**src/rtl/dds_pkg.sv**
```systemverilog
// Shared types for the DDS strobe FIFO slice.
// State enum, stats width and a saturating increment helper.
package dds_pkg;

  typedef enum logic {
    ST_PREFILL = 1'b0,
    ST_RUN     = 1'b1
  } state_t;

  localparam int STAT_W = 16;

  function automatic logic [STAT_W-1:0] sat_inc(
    input logic [STAT_W-1:0] v
  );
    return (&v) ? v : v + 1'b1;
  endfunction

endpackage

```
**src/rtl/dds_strobe_ram.sv**
```systemverilog
// DEPTH x DW sample store for the DDS strobe FIFO.
// Synchronous write port, asynchronous read port.
module dds_strobe_ram #(
  parameter  int DW    = 8,
  parameter  int DEPTH = 8,
  localparam int AW    = $clog2(DEPTH)
) (
  input  logic          clk,
  input  logic          we,
  input  logic [AW-1:0] waddr,
  input  logic [DW-1:0] wdata,
  input  logic [AW-1:0] raddr,
  output logic [DW-1:0] rdata
);

  logic [DW-1:0] mem [DEPTH];

  always_ff @(posedge clk) begin
    if (we) mem[waddr] <= wdata;
  end

  assign rdata = mem[raddr];

endmodule

```
**src/rtl/dds_strobe_fifo.sv**
```systemverilog
// Sample FIFO drained by a fractional-rate DDS strobe.
// Optional DDS_STROBE_STATS_EN adds strobe/underrun counters.
module dds_strobe_fifo
  import dds_pkg::*;
#(
  parameter  int DW      = 8,
  parameter  int DEPTH   = 8,
  parameter  int PREFILL = 4,
  localparam int AW      = $clog2(DEPTH)
) (
  input  logic          clk,
  input  logic          rst,
  input  logic          enable,
  input  logic          in_valid,
  output logic          in_ready,
  input  logic [DW-1:0] in_data,
  output logic          out_valid,
  output logic [DW-1:0] out_data,
  output logic [AW:0]   level,
  output logic          running,
  output logic          underrun
`ifdef DDS_STROBE_STATS_EN
  ,
  output logic [STAT_W-1:0] stat_strobes,
  output logic [STAT_W-1:0] stat_underruns
`endif
);

  localparam logic [AW:0] FULL_LVL = DEPTH[AW:0];
  localparam logic [AW:0] PF_LVL   = PREFILL[AW:0];

  state_t        state;
  logic [AW-1:0] wr_ptr;
  logic [AW-1:0] rd_ptr;
  logic [AW:0]   count;
  logic [DW-1:0] head;
  logic          wr;
  logic          strobe;
  logic          rd;
  logic          urun;

  assign in_ready = (count != FULL_LVL);
  assign wr       = in_valid && in_ready;
  assign strobe   = (state == ST_RUN) && enable;
  assign rd       = strobe && (count != '0);
  assign urun     = strobe && (count == '0);
  assign level    = count;
  assign running  = (state == ST_RUN);

  dds_strobe_ram #(
    .DW    (DW),
    .DEPTH (DEPTH)
  ) u_ram (
    .clk   (clk),
    .we    (wr),
    .waddr (wr_ptr),
    .wdata (in_data),
    .raddr (rd_ptr),
    .rdata (head)
  );

  always_ff @(posedge clk or negedge rst) begin
    if (!rst) begin
      wr_ptr <= '0;
      rd_ptr <= '0;
      count  <= '0;
    end else begin
      if (wr) wr_ptr <= wr_ptr + 1'b1;
      if (rd) rd_ptr <= rd_ptr + 1'b1;
      case ({wr, rd})
        2'b10:   count <= count + 1'b1;
        2'b01:   count <= count - 1'b1;
        default: count <= count;
      endcase
    end
  end

  // An empty strobe in RUN drops back to PREFILL to rebuild slack.
  always_ff @(posedge clk or negedge rst) begin
    if (!rst) begin
      state <= ST_PREFILL;
    end else begin
      unique case (1'b1)
        state == ST_PREFILL:
          if (count >= PF_LVL) state <= ST_RUN;
        state == ST_RUN:
          if (urun) state <= ST_PREFILL;
        default:
          state <= ST_PREFILL;
      endcase
    end
  end

  always_ff @(posedge clk or negedge rst) begin
    if (!rst) begin
      out_valid <= 1'b0;
      out_data  <= '0;
      underrun  <= 1'b0;
    end else begin
      out_valid <= rd;
      underrun  <= urun;
      if (rd) out_data <= head;
    end
  end

`ifdef DDS_STROBE_STATS_EN
  always_ff @(posedge clk or negedge rst) begin
    if (!rst) begin
      stat_strobes   <= '0;
      stat_underruns <= '0;
    end else begin
      if (strobe) stat_strobes <= sat_inc(stat_strobes);
      if (urun) stat_underruns <= sat_inc(stat_underruns);
    end
  end
`endif

endmodule

```
**config.mk**
```make
export PLATFORM = ihp-sg13g2
export DESIGN_NAME = dds_strobe_fifo
export DESIGN_NICKNAME = d
export VERILOG_FILES = /design/src/rtl/dds_pkg.sv /design/src/rtl/dds_strobe_ram.sv /design/src/rtl/dds_strobe_fifo.sv
export SDC_FILE = /design/constraint.sdc
export NUM_CORES = 1
export LEC_CHECK = 0
export BUFFER_PORTS_ARGS = -buffer_cell sg13g2_buf_4
export CORE_UTILIZATION = 50
export CTS_BUF_LIST = sg13g2_buf_8
export DETAILED_ROUTE_END_ITERATION = 8
export GPL_TIMING_DRIVEN = 0
export PLACE_DENSITY = 0.67
export SLEW_MARGIN = 40
export SYNTH_ARGS = -nofsm -noshare
export SYNTH_HDL_FRONTEND = slang
export SYNTH_HIERARCHICAL = 1
export SYNTH_SLANG_ARGS = --single-unit
```
**constraint.sdc**
```tcl
create_clock -name clk -period 1.7 [get_ports clk]
set_clock_uncertainty 0.05 [all_clocks]
set_input_delay 0.085 -clock clk [delete_from_list [all_inputs] [get_ports clk]]
set_output_delay 0.085 -clock clk [all_outputs]
set_load 0.005 [all_outputs]
```
# --- Word-level counts from Yosys, hierarchy flattened ---
# Memories as Yosys holds them, arrays and structs flattened. A register that Yosys moved wholly into a read port is not among the register bits.
# Cells that the tools add are included.
totals:
  reg_bits: 13
  latch_bits: 0
  ramBits: 64
  romBits: 0
  input_bits: 12
  n_memories: 1
mem_list:
  columns: ["name", "words", "width", "read_ports", "rd_ports_with_merged_regs", "wr", "line", "text"]
  rows:
  - ["u_ram.mem", 8, 8, 1, 1, 1, "dds_strobe_ram.sv:16", "logic [DW-1:0] mem [DEPTH];"]
op_classes:
  n_addsub: 4
  multipliers: 0
  div_mod_pow: 0
  order_cmp: 1
  n_eq_ne: 3
  n_shift: 0
  n_mux: 6
  bitwise: 1
  n_reduce_logical: 8
op_table:
  columns: ["operator", "count"]
  rows:
  - ["4-bit case mux with 2 select lines", 1]
  - ["3-bit by 1-bit adder with 3-bit output, second input constant", 2]
  - ["4-bit by 1-bit adder with 4-bit output, second input constant", 1]
  - ["4-bit by 3-bit greater-or-equal comparator with 1-bit output, second input constant", 1]
  - ["1-bit logical AND", 4]
  - ["4-bit logical NOT", 1]
  - ["1-bit 2-to-1 mux", 4]
  - ["4-bit inequality test, second input constant", 1]
  - ["4-bit nonzero test", 1]
  - ["4-bit by 1-bit subtractor with 4-bit output, second input constant", 1]
  - ["2-bit by 1-bit equality test with 1-bit output, second input constant", 1]
  - ["2-bit equality test, second input constant", 1]
  - ["1-bit case mux with 2 select lines", 1]
  - ["2-bit nonzero test", 1]
  - ["1-bit logical NOT", 1]
  - ["1-bit inverter", 1]

# --- Depth between registers and ports, before layout ---
# Gate-level depths: netlist of run 1.
logic_depth:
  depth_word: 4
  mapped_depth: 7
  ltp_nobuf: 5

# --- By module ---
# The synthesis of run 1 kept the hierarchy.
modules_own_cells:
  columns: ["mod", "instances", "cells_per_inst", "area_per_inst_um2", "seq_area_each_um2"]
  rows:
  - ["dds_strobe_ram", 1, 175, 5370.6, 3135.3]
  - ["dds_strobe_fifo", 1, 84, 1767.2, 1028.8]

# --- Worst setup path before layout of run 1 ---
# OpenSTA, ideal clock, no wires.
synth_timing:
  kind: "reg2reg"
  from: "reg count[1] (netlist: level[1])"
  to: "mem u_ram.mem[6][0]"
  arrival_ns: 0.977
  setup_slack_ns: 0.551
  stages_incl_launch_ff: 7
  path_cell_list: "dfrbpq_1 > buf_16 > nor2_2 > a21oi_2 > nand2b_2 > nor2_2 > mux2_1"
synth_via:
  elab_chain_cells: 4
synth_lines:
  columns: ["item", "line", "text"]
  rows:
  - ["start, declared", "dds_strobe_fifo.sv:35", "logic [AW:0] count;"]
  - ["start signal, assigned", "dds_strobe_fifo.sv:71", "2'b10: count <= count + 1'b1;"]
  - ["start signal, assigned", "dds_strobe_fifo.sv:72", "2'b01: count <= count - 1'b1;"]
  - ["start signal, assigned", "dds_strobe_fifo.sv:73", "default: count <= count;"]
  - ["4-bit inequality test", "dds_strobe_fifo.sv:42", "assign in_ready = (count != FULL_LVL);"]
  - ["1-bit logical AND", "dds_strobe_fifo.sv:43", "assign wr = in_valid && in_ready;"]
  - ["named net wr", "dds_strobe_fifo.sv:37", "logic wr;"]
  - ["1-bit 2-to-1 mux", "dds_strobe_ram.sv:19", "if (we) mem[waddr] <= wdata;"]
  - ["1-bit 2-to-1 mux (implied by the code)", "dds_strobe_ram.sv:19", null]
  - ["end, declared", "dds_strobe_ram.sv:16", null]
# The timed path passes the listed nets, and every way through them passes these cells.

# --- Final worst setup path of run 1 ---
layout_timing:
  from: "reg count[1] (netlist: level[1])"
  to: "mem u_ram.mem[3][5]"
# Same word-level chain as after synthesis.

==> flow_summary.ini, run 1 <==
[status]
outcome = complete, but fails checks
violations = max-fanout violations

[hold_path]
hold_path_end = u_ram/mem[7][7]
min_path_cells = 2
hold_path_class = in2reg
min_from = in_data[7]

[routing]
wire_per_inst_um = 28.1
first_pass_iters = 6
drc = 0
via_per_inst = 5.72
drt_iter0_drc = 72
vias = 2231
wirelength_mm = 11.0
drtAntennaViolNets = 0

[global_routing]
grt_pass1_wl_mm = 17.2
grt_pass1_vias = 2490
grt_max_degree = 17
gr-usage-all-layers_pct = 6.76
grt_overflow = 0
antenna_found_initial = 0

[worst_setup_path]
crit_required_ps = 1760
criticalPathCategory = reg2reg
worstSetupEndpointType = register
worstReg2RegStart = level[1]
r2r_slack_ps = 120
worst-path-max-fanout = 8
critical_path_arrival_ps = 1640
start_kind = register
worst_r2r_path_depth = 7
r2r_end = u_ram/mem[3][5]

[timing]
layout_min_cycle_time_ps = 1580
maxSlewHeadroom_pct = 82.8
fin_crit_sh_pct = 92.8
worst_pin_slew_ps = 432
setup_viol = 0
finalSetupTns_ps = 0
setup_ws_ps = 122
holdWs_ps = 25.7
hold_viol_final = 0
grt_setup_unrepaired = no
slew_viol_final = 0
drv_fanout = 1
max_clock_freq_mhz = 634

[power]
leakagePower_nw = 399
p_sw_mw = 1.70
power_mw = 8.12
netSwitchingFraction_pct = 20.9
peakVddDrop_v = 0.0167
p_int_mw = 6.43
pwr-share-seq_pct = 54.4
pwr-share-comb_pct = 29.9
power_density_nw_per_um2 = 944
clockPowerShare_pct = 15.7

[yosys]
synth_area_leaders = dfrbpq_1, mux2_1, mux4_1
yosysSeqAreaShare_pct = 58.3
syn_area_um2 = 7140
synth_comb_area_leader = multiplexers
yosys.area.top_type_share_pct = 58.3
netlist_top_cells_count = dfrbpq_1, mux2_1, mux4_1
yosysTopAreaCell = dfrbpq_1
synth_seq_cells = 85
syn_avg_cell_area_um2 = 27.6
synthXorXnorAreaFrac_pct = 1.42
yosys.area_share.simple_pct = 6.35
ys_types = 32
netlist_instances = 259
synth_compound_area_share_pct = 1.30
yosysWarnings = 4
synth_most_common_cell = dfrbpq_1
synth_ff_type = dfrbpq_1
muxShareOfSynthArea_pct = 28.9

[clock_tree]
clk_path_buf_depth = 2
htree_num_levels = 4
cts_tree = built
cts_buffers = 17
cts_resized = 0
cts.sinks = 85
clkTransAtPathRegs_ps = 30
clock_latency_ps = 230
cts-root-buf = buf_8

[cells_and_area]
seqCellArea_um2 = 4160
drive_gt1_share_pct = 18.7
fill_cells = 660
fin_nets = 393
fin_area_um2 = 8600
fin_util_pct = 61.7
num_antenna_cells = 0
syn_to_final_growth_pct = 20.5
layout.cells.non_filler = 390
multi_input_area_um2 = 2710

[die]
die_w_um = 154
core_area_um2 = 13900
dieHeight_um = 154
start_util_pct = 51.2
die_area_um2 = 23900
rows = 31
taps = 0
io_pins = 28

[placement]
dpl_cell_area_um2 = 8050
gp_congestion = 0.450
pre_cts_slack_ps = 97.2
place_inst = 358
io_buffers = 27
post-dp-hpwl_mm = 7.64

[job]
drv_cap = 0
-- flip-flops by register name, summed over array words and instances (netlist names) --
name       cells
level          4
out_data       8
out_valid      1
rd_ptr         3
running        1
u_ram/mem     64
underrun       1
wr_ptr         3
-- power by group through the flow --
stage,registers (mW),logic (mW),clock network (mW)
floorplan,4.35,1.85,0
global placement,4.46,2.30,0
detailed placement,4.45,2.41,0
CTS,4.42,2.43,1.31
global route,4.50,2.64,1.39
finish,4.42,2.43,1.28
-- kinds of logic after synthesis --
logic type             Yosys count
AND/OR/NAND/NOR                 46
other                            1
buffers and inverters           15
flip-flops                      85
AO/OA/AOI/OAI                    9
multiplexers                    96
XOR/XNOR                         7
-- layout make-up --
type	instances	area share [%]
sequential	85	48.4
tie	64	5.40
inverter	4	0.253
timing repair buffer	40	6.33
clock inverter	11	0.696
clock buffer	17	4.66
buffer	11	2.72
multi-input combinational	158	31.5
-- worst max-delay path: stages (launching register included) --
cell	delay, ps
dfrbpq_1	230
buf_16	100
buf_1	150
nor2_2	110
a21oi_2	170
nand2_2	130
nor2_2	300
mux2_1	230
-- layout by cell type, fill, tap and decap left out, types with 5 or more instances in the layout --
cell,count
a21oi_1,5
buf_8,24
xnor2_1,5
mux4_1,16
mux2_1,79
nor2_2,6
buf_1,10
buf_4,28
dfrbpq_1,85
nand2_1,7
tiehi,64
inv_1,15
nand3_1,8
-- how the worst max path moves through the flow --
| stage | cells past startpoint | endpoint | startpoint | slack [ps] |
|---|---|---|---|---|
| after global routing | 7 | u_ram/mem[5][3] | level[1] | 9 |
| after CTS | 7 | u_ram/mem[2][7] | level[1] | 90 |
| after global placement | 5 | u_ram/mem[2][7] | level[0] | 320 |
| final | 7 | u_ram/mem[3][5] | level[1] | 120 |
| after floorplan | 6 | u_ram/mem[6][0] | level[1] | 550 |
| after detailed placement | 7 | u_ram/mem[2][7] | level[1] | 100 |
-- timing repair --
| action | 4_1_cts | 5_1_grt |
|---|---|---|
| setup buffers | 0 | 3 |
| hold endpoints to repair | 1 | 0 |
| hold buffers | 1 | 0 |
| setup endpoints to repair | 0 | 24 |
-- per-layer routing --
layer | global-route usage [%] | vias to the layer above | wire (µm) | share of wire, %
Metal1 | - | 1218 | - | -
Metal2 | 16.7 | 999 | 6080 | 55
Metal3 | 10.9 | 12 | 4860 | 44
Metal4 | 0 | 2 | 26 | 0.24
Metal5 | 0 | - | 1 | 0.0091
Power figures use the tool's default switching activity.
==> run 2: changes to the inputs <==
- GPL_TIMING_DRIVEN: 0 -> unset
- SYNTH_HIERARCHICAL: 1 -> unset
==> run 2 against run 1 <==
  * The run still ends with max-fanout violations unresolved
  * Flip-flop and latch count unchanged
  * Setup slack improved by 290 ps
  * Total power decreased by 1.4%
  * Highest routed layer is now Metal4
==> flow_summary.ini, run 2 <==
[placement]
gp_congestion = 0.452
io_buffers = 27
post-dp-hpwl_mm = 8.03
place_inst = 378

[cells_and_area]
multi_input_area_um2 = 2790
regMostFlops = u_ram.mem
final_cell_mix = mux2_1, dfrbpq_1, tiehi, buf_1, buf_4
fill_cells = 686
seqCellArea_um2 = 4160
syn_to_final_growth_pct = 19.8
num_antenna_cells = 0
layout.cells.non_filler = 407
mostFrequentLayoutCell = mux2_1
largest_register_ffs = 64
drive_gt1_share_pct = 13.5
fin_nets = 410

[global_routing]
antenna_found_initial = 0
grt_max_degree = 17
gr-usage-all-layers_pct = 6.56
grt_pass1_wl_mm = 17.2
grt_pass1_vias = 2561
grt_overflow = 0

[worst_setup_path]
crit_path_end = u_ram.mem[6][7]
start_kind = register
crit_required_ps = 1760
cp-startpoint = level[3]
critical_path_arrival_ps = 1340
worstReg2RegStart = level[3]
worstSetupEndpointType = register
r2r_slack_ps = 420
worst_r2r_path_depth = 5
criticalPathCategory = reg2reg
r2r_end = u_ram.mem[6][7]
worst-path-max-fanout = 6

[die]
io_pins = 28
die_area_um2 = 23900
core_area_um2 = 13900
start_util_pct = 51.3
die_w_um = 155
taps = 0
dieHeight_um = 155
rows = 31

[timing]
slew_viol_final = 0
hold_viol_final = 0
drv_fanout = 1
finalSetupTns_ps = 0
setup_viol = 0
max_clock_freq_mhz = 780
grt_setup_unrepaired = no
fin_crit_sh_pct = 75.5
worst_pin_slew_ps = 352
maxSlewHeadroom_pct = 86.0
layout_min_cycle_time_ps = 1280

[routing]
vias = 2300
drtAntennaViolNets = 0
wirelength_mm = 10.9
wire_per_inst_um = 26.7
drc = 0
drt_iter0_drc = 107
first_pass_iters = 4
via_per_inst = 5.65

[clock_tree]
cts.sinks = 85
clk_path_buf_depth = 2
cts_buffers = 17
cts_hold_buf = 1
cts_resized = 0
htree_num_levels = 4
cts-root-buf = buf_8
clock_latency_ps = 230
postCtsSetupBuffers = 0
cts_tree = built
clkTransAtPathRegs_ps = 30

[yosys]
yosysTopAreaCell = dfrbpq_1
yosysWarnings = 1
netlist_top_cells_count = mux2_1, dfrbpq_1, buf_1
ys_types = 30
yosys.area.top_type_share_pct = 58.1
syn_area_um2 = 7160
synth_ff_type = dfrbpq_1
netlist_instances = 272
synth_most_common_cell = mux2_1
synth_seq_cells = 85
yosysSeqAreaShare_pct = 58.1
syn_avg_cell_area_um2 = 26.3
synth_area_leaders = dfrbpq_1, mux2_1, mux4_1

[power]
power_mw = 8.01
power_density_nw_per_um2 = 933
peakVddDrop_v = 0.0121
leakagePower_nw = 392

[job]
drv_cap = 0

[status]
violations = max-fanout violations
outcome = complete, but fails checks

[hold_path]
hold_path_class = in2reg
min_from = in_valid
==> run 2: cell count changes in the layout (fill, tap and decap cells not counted), sizes merged, moves of 7 or more <==
cell,previous run,this run
mux2,80,104
nand2b,7,0
mux4,16,8
buf,67,77
==> run 2: critical path: stages (launching register included) <==
cell	delay, ps
dfrbpq_1	220
nor2b_2	120
a21o_1	210
nor4_2	130
buf_1	220
mux2_1	210
==> run 2: metal layers <==
layer | vias to the layer above | track usage (%) | wire length [µm] | part of all wire (%)
Metal1 | 1269 | - | - | -
Metal2 | 1011 | 16.2 | 5890 | 54
Metal3 | 20 | 10.7 | 4850 | 45
Metal4 | 0 | 0 | 139 | 1.3
Metal5 | - | 0 | 0 | 0
==> run 2: how the worst min path moves through the flow <==
| stage | end | slack (ps) | depth (start not counted) |
|---|---|---|---|
| after detailed placement | level[2] | 240 | 1 |
| after global routing | u_ram.mem[4][3] | 5 | 2 |
| after global placement | level[2] | 240 | 1 |
| after CTS | u_ram.mem[5][3] | 20 | 2 |
| final | level[3] | 30 | 3 |
| after floorplan | level[0] | 130 | 0 |
==> run 2: cell type report <==
type                            count  share of cell area, %
Multi-Input combinational cell    164                   32.6
Clock buffer                       17                   4.67
Inverter                            5                  0.317
Timing Repair Buffer               61                   7.80
Tie cell                           64                   5.41
Sequential cell                    85                   48.5
Clock inverter                     11                  0.698
==> run 2: per-stage QoR <==
step	setup slack, ps	utilization [%]	instance area [µm²]	hold WS [ps]
2_1_floorplan	470	-	7620	132
3_5_place_dp	417	58.1	8100	239
6_report	417	61.5	8580	27.5
4_1_cts	409	61.5	8580	15.5
3_3_place_gp	431	58.1	8100	239
5_1_grt	312	61.5	8580	4.56
==> run 2: kinds of logic (layout without fill, tap and decap cells) <==
| family | Yosys count | after routing | share of synthesized area (%) |
|---|---|---|---|
| multiplexers | 112 | 112 | 30.6 |
| buffers and inverters | 22 | 94 | 2.74 |
| flip-flops | 85 | 85 | 58.1 |
| XOR/XNOR | 8 | 8 | 1.62 |
| other | 1 | 64 | 0.101 |
| AND/OR/NAND/NOR | 35 | 35 | 5.30 |
| AO/OA/AOI/OAI | 9 | 9 | 1.49 |
==> run 2: where the power goes <==
part           switching [mW]  internal [mW]  total, mW
registers               0.437           4.07       4.50
logic                   0.744           1.50       2.24
clock network           0.512          0.747       1.26
total                    1.69           6.31       8.01
==> run 3: changes to the inputs <==
- ABC_AREA: unset -> 1
- PLACE_DENSITY: 0.67 -> 0.7
- clock period: 1.7 -> 1.1 ns (I/O delays scaled with it)
==> run 3 against run 2 <==
  * Total power increased by 55%
  * Non-clock buffer count increased by 48
  * The flow finishes with violations (max-fanout violations, negative setup slack)
  * Final area increased by 8.8%
  * Sequential power increased by 47%
  * Hold slack improved by 71 ps
  * Clock power increased by 56%
  * Largest cell class unchanged
  * Register-to-register slack got worse by 450 ps
  * Count of clock-buffer cells in the layout unchanged
==> flow_summary.ini, run 3 <==
[status]
outcome = complete, but fails checks
violations = max-fanout violations, negative setup slack

[clock_tree]
clkTransAtPathRegs_ps = 30
cts.sinks = 85
cts_buffers = 17
cts_tree = built
clk_path_buf_depth = 2
htree_num_levels = 4
clock_latency_ps = 230
cts-root-buf = buf_8

[routing]
via_per_inst = 5.43
drtAntennaViolNets = 0
drc = 0
wirelength_mm = 13.0
first_pass_iters = 4
wire_per_inst_um = 21.3
drt_iter0_drc = 133
wl_metal4_um = 411
vias = 3311
drt-metal2-wl_mm = 6.89
dr_wl_metal3_mm = 5.68

[power]
power_mw = 12.4
power_density_nw_per_um2 = 1320
leakagePower_nw = 352
peakVddDrop_v = 0.0284

[global_routing]
grt_overflow = 0
grt_pass1_vias = 3316
grt_pass1_wl_mm = 20.4
gr-usage-all-layers_pct = 7.57
grt_max_degree = 17
antenna_found_initial = 0

[worst_setup_path]
worstReg2RegStart = level[3]
start_kind = register
r2r_slack_ps = -30
worst-path-max-fanout = 6
r2r_end = level[3]
worst_r2r_path_depth = 12
worst_path_max_delay_cell = dfrbpq_2
crit_required_ps = 1160
critical_path_arrival_ps = 1190
criticalPathCategory = reg2reg
slowest_delay_ps = 190
worstSetupEndpointType = register
cp-startpoint = level[3]
path_common_cell = nand2_2
path_cells = inv_2 > nor2_2 > nand2_2 > nand2_2 > nand2_2 > nor2_2 > a21oi_2 > nand2_2 > nand3_1 > nand2_2 > nand2_2 > nand2_2

[placement]
post-dp-hpwl_mm = 9.42
gp_congestion = 0.466
pre_cts_slack_ps = -34.4
dpl_cell_area_um2 = 8280
io_buffers = 27

[hold_path]
min_from = in_data[6]
hold_path_end = u_ram.mem[1][6]
hold_path_class = in2reg
min_path_cells = 3

[yosys]
synth_area_leaders = dfrbpq_1, o21ai_1, nand2_1
yosysTopAreaCell = dfrbpq_1
yosysSeqAreaShare_pct = 58.5
yosysWarnings = 1
synth_seq_cells = 85
syn_avg_cell_area_um2 = 16.7
ys_types = 22
yosys.area.top_type_share_pct = 58.5
synth_ff_type = dfrbpq_1
syn_area_um2 = 7120
netlist_top_cells_count = dfrbpq_1, nand2_1, o21ai_1
netlist_instances = 427

[cells_and_area]
fill_cells = 689
drive_gt1_share_pct = 21.6
fin_area_um2 = 9340
final_cell_mix = dfrbpq_1, o21ai_1, nand2_1, tiehi
num_antenna_cells = 0
fin_nets = 613
seqCellArea_um2 = 4170
multi_input_area_um2 = 2680
syn_to_final_growth_pct = 31.1
largest_register_ffs = 64
mostFrequentLayoutCell = dfrbpq_1
regMostFlops = u_ram.mem

[job]
drv_cap = 0

[die]
core_area_um2 = 13900
start_util_pct = 51.1
dieHeight_um = 154
taps = 0
io_pins = 28
die_area_um2 = 23800
die_w_um = 154
rows = 31

[timing]
slew_viol_final = 0
layout_min_cycle_time_ps = 1130
max_clock_freq_mhz = 886
worst_pin_slew_ps = 232
grt_setup_unrepaired = yes
hold_viol_final = 0
setup_viol = 14
maxSlewHeadroom_pct = 90.8
drv_fanout = 1
setup_ws_ps = -28.0
fin_crit_sh_pct = 103
## run 3: cell count changes after synthesis, moves of 6 or more
cell and change:
o21ai_1 +75, inv_1 +21, mux4_1 -8, nand2_1 +78, nand3_1 +36, a21oi_1 +13
nand2b_1 +29, nand2_2 +17, mux2_1 -104, nand4_1 -7, buf_1 -6
## run 3: cell type report
cell class / instances / share of cell area (%)
Tie cell: 64 / 4.97
Clock buffer: 17 / 4.29
Multi-Input combinational cell: 295 / 28.7
Timing Repair Buffer: 109 / 14.9
Inverter: 29 / 1.77
Clock inverter: 11 / 0.641
Sequential cell: 85 / 44.7
## run 3: what timing repair did
action	4_1_cts	5_1_grt
pin swaps	7	9
endpoints found under the setup margin	23	78
setup buffers	15	14
gates resized for setup	14	48
endpoints found under the hold margin	7	0
hold buffers	3	0
## run 3: worst max path at each step
| stage | end | cells after the start |
|---|---|---|
| finish | level[3] | 12 |
| global route | level[3] | 12 |
| CTS | level[1] | 10 |
| detailed placement | u_ram.mem[3][5] | 8 |
| global placement | u_ram.mem[3][0] | 8 |
| floorplan | level[3] | 11 |
## run 3: cell families after synthesis
family                 after synthesis  synth area share, %
other                                1                0.102
AND/OR/NAND/NOR                    189                 22.3
buffers and inverters               46                 4.64
flip-flops                          85                 58.5
AO/OA/AOI/OAI                       98                 12.9
XOR/XNOR                             8                 1.63
## run 3: layer usage
layer	vias to the layer above	track usage (%)	share of wire, %
Metal4	0	0.115	3.2
Metal5	-	0	0
Metal2	1463	18.6	53
Metal3	76	12.3	44
Metal1	1772	-	-
## run 3: critical path, delay by kind of cell, from the launching register on
| kind | cells | cell delay, ps |
|---|---|---|
| AO/OA/AOI/OAI | 1 | 50 |
| buffers and inverters | 1 | 40 |
| flip-flops | 1 | 190 |
| AND/OR/NAND/NOR | 10 | 690 |
## run 3: power by group
| part | switching, mW | internal, mW |
|---|---|---|
| registers | 0.505 | 6.09 |
| clock network | 0.815 | 1.15 |
| logic | 1.94 | 1.86 |
## run 3: stage by stage
step	utilization [%]	instances	hold WS, ps	TNS, ps
after detailed placement	59.4	552	214	-223
after CTS	64.3	598	88.2	-29.7
after global routing	66.9	610	103	-3290
after floorplan	-	490	102	0
final	66.9	610	98.2	-149
after global placement	59.4	552	213	0
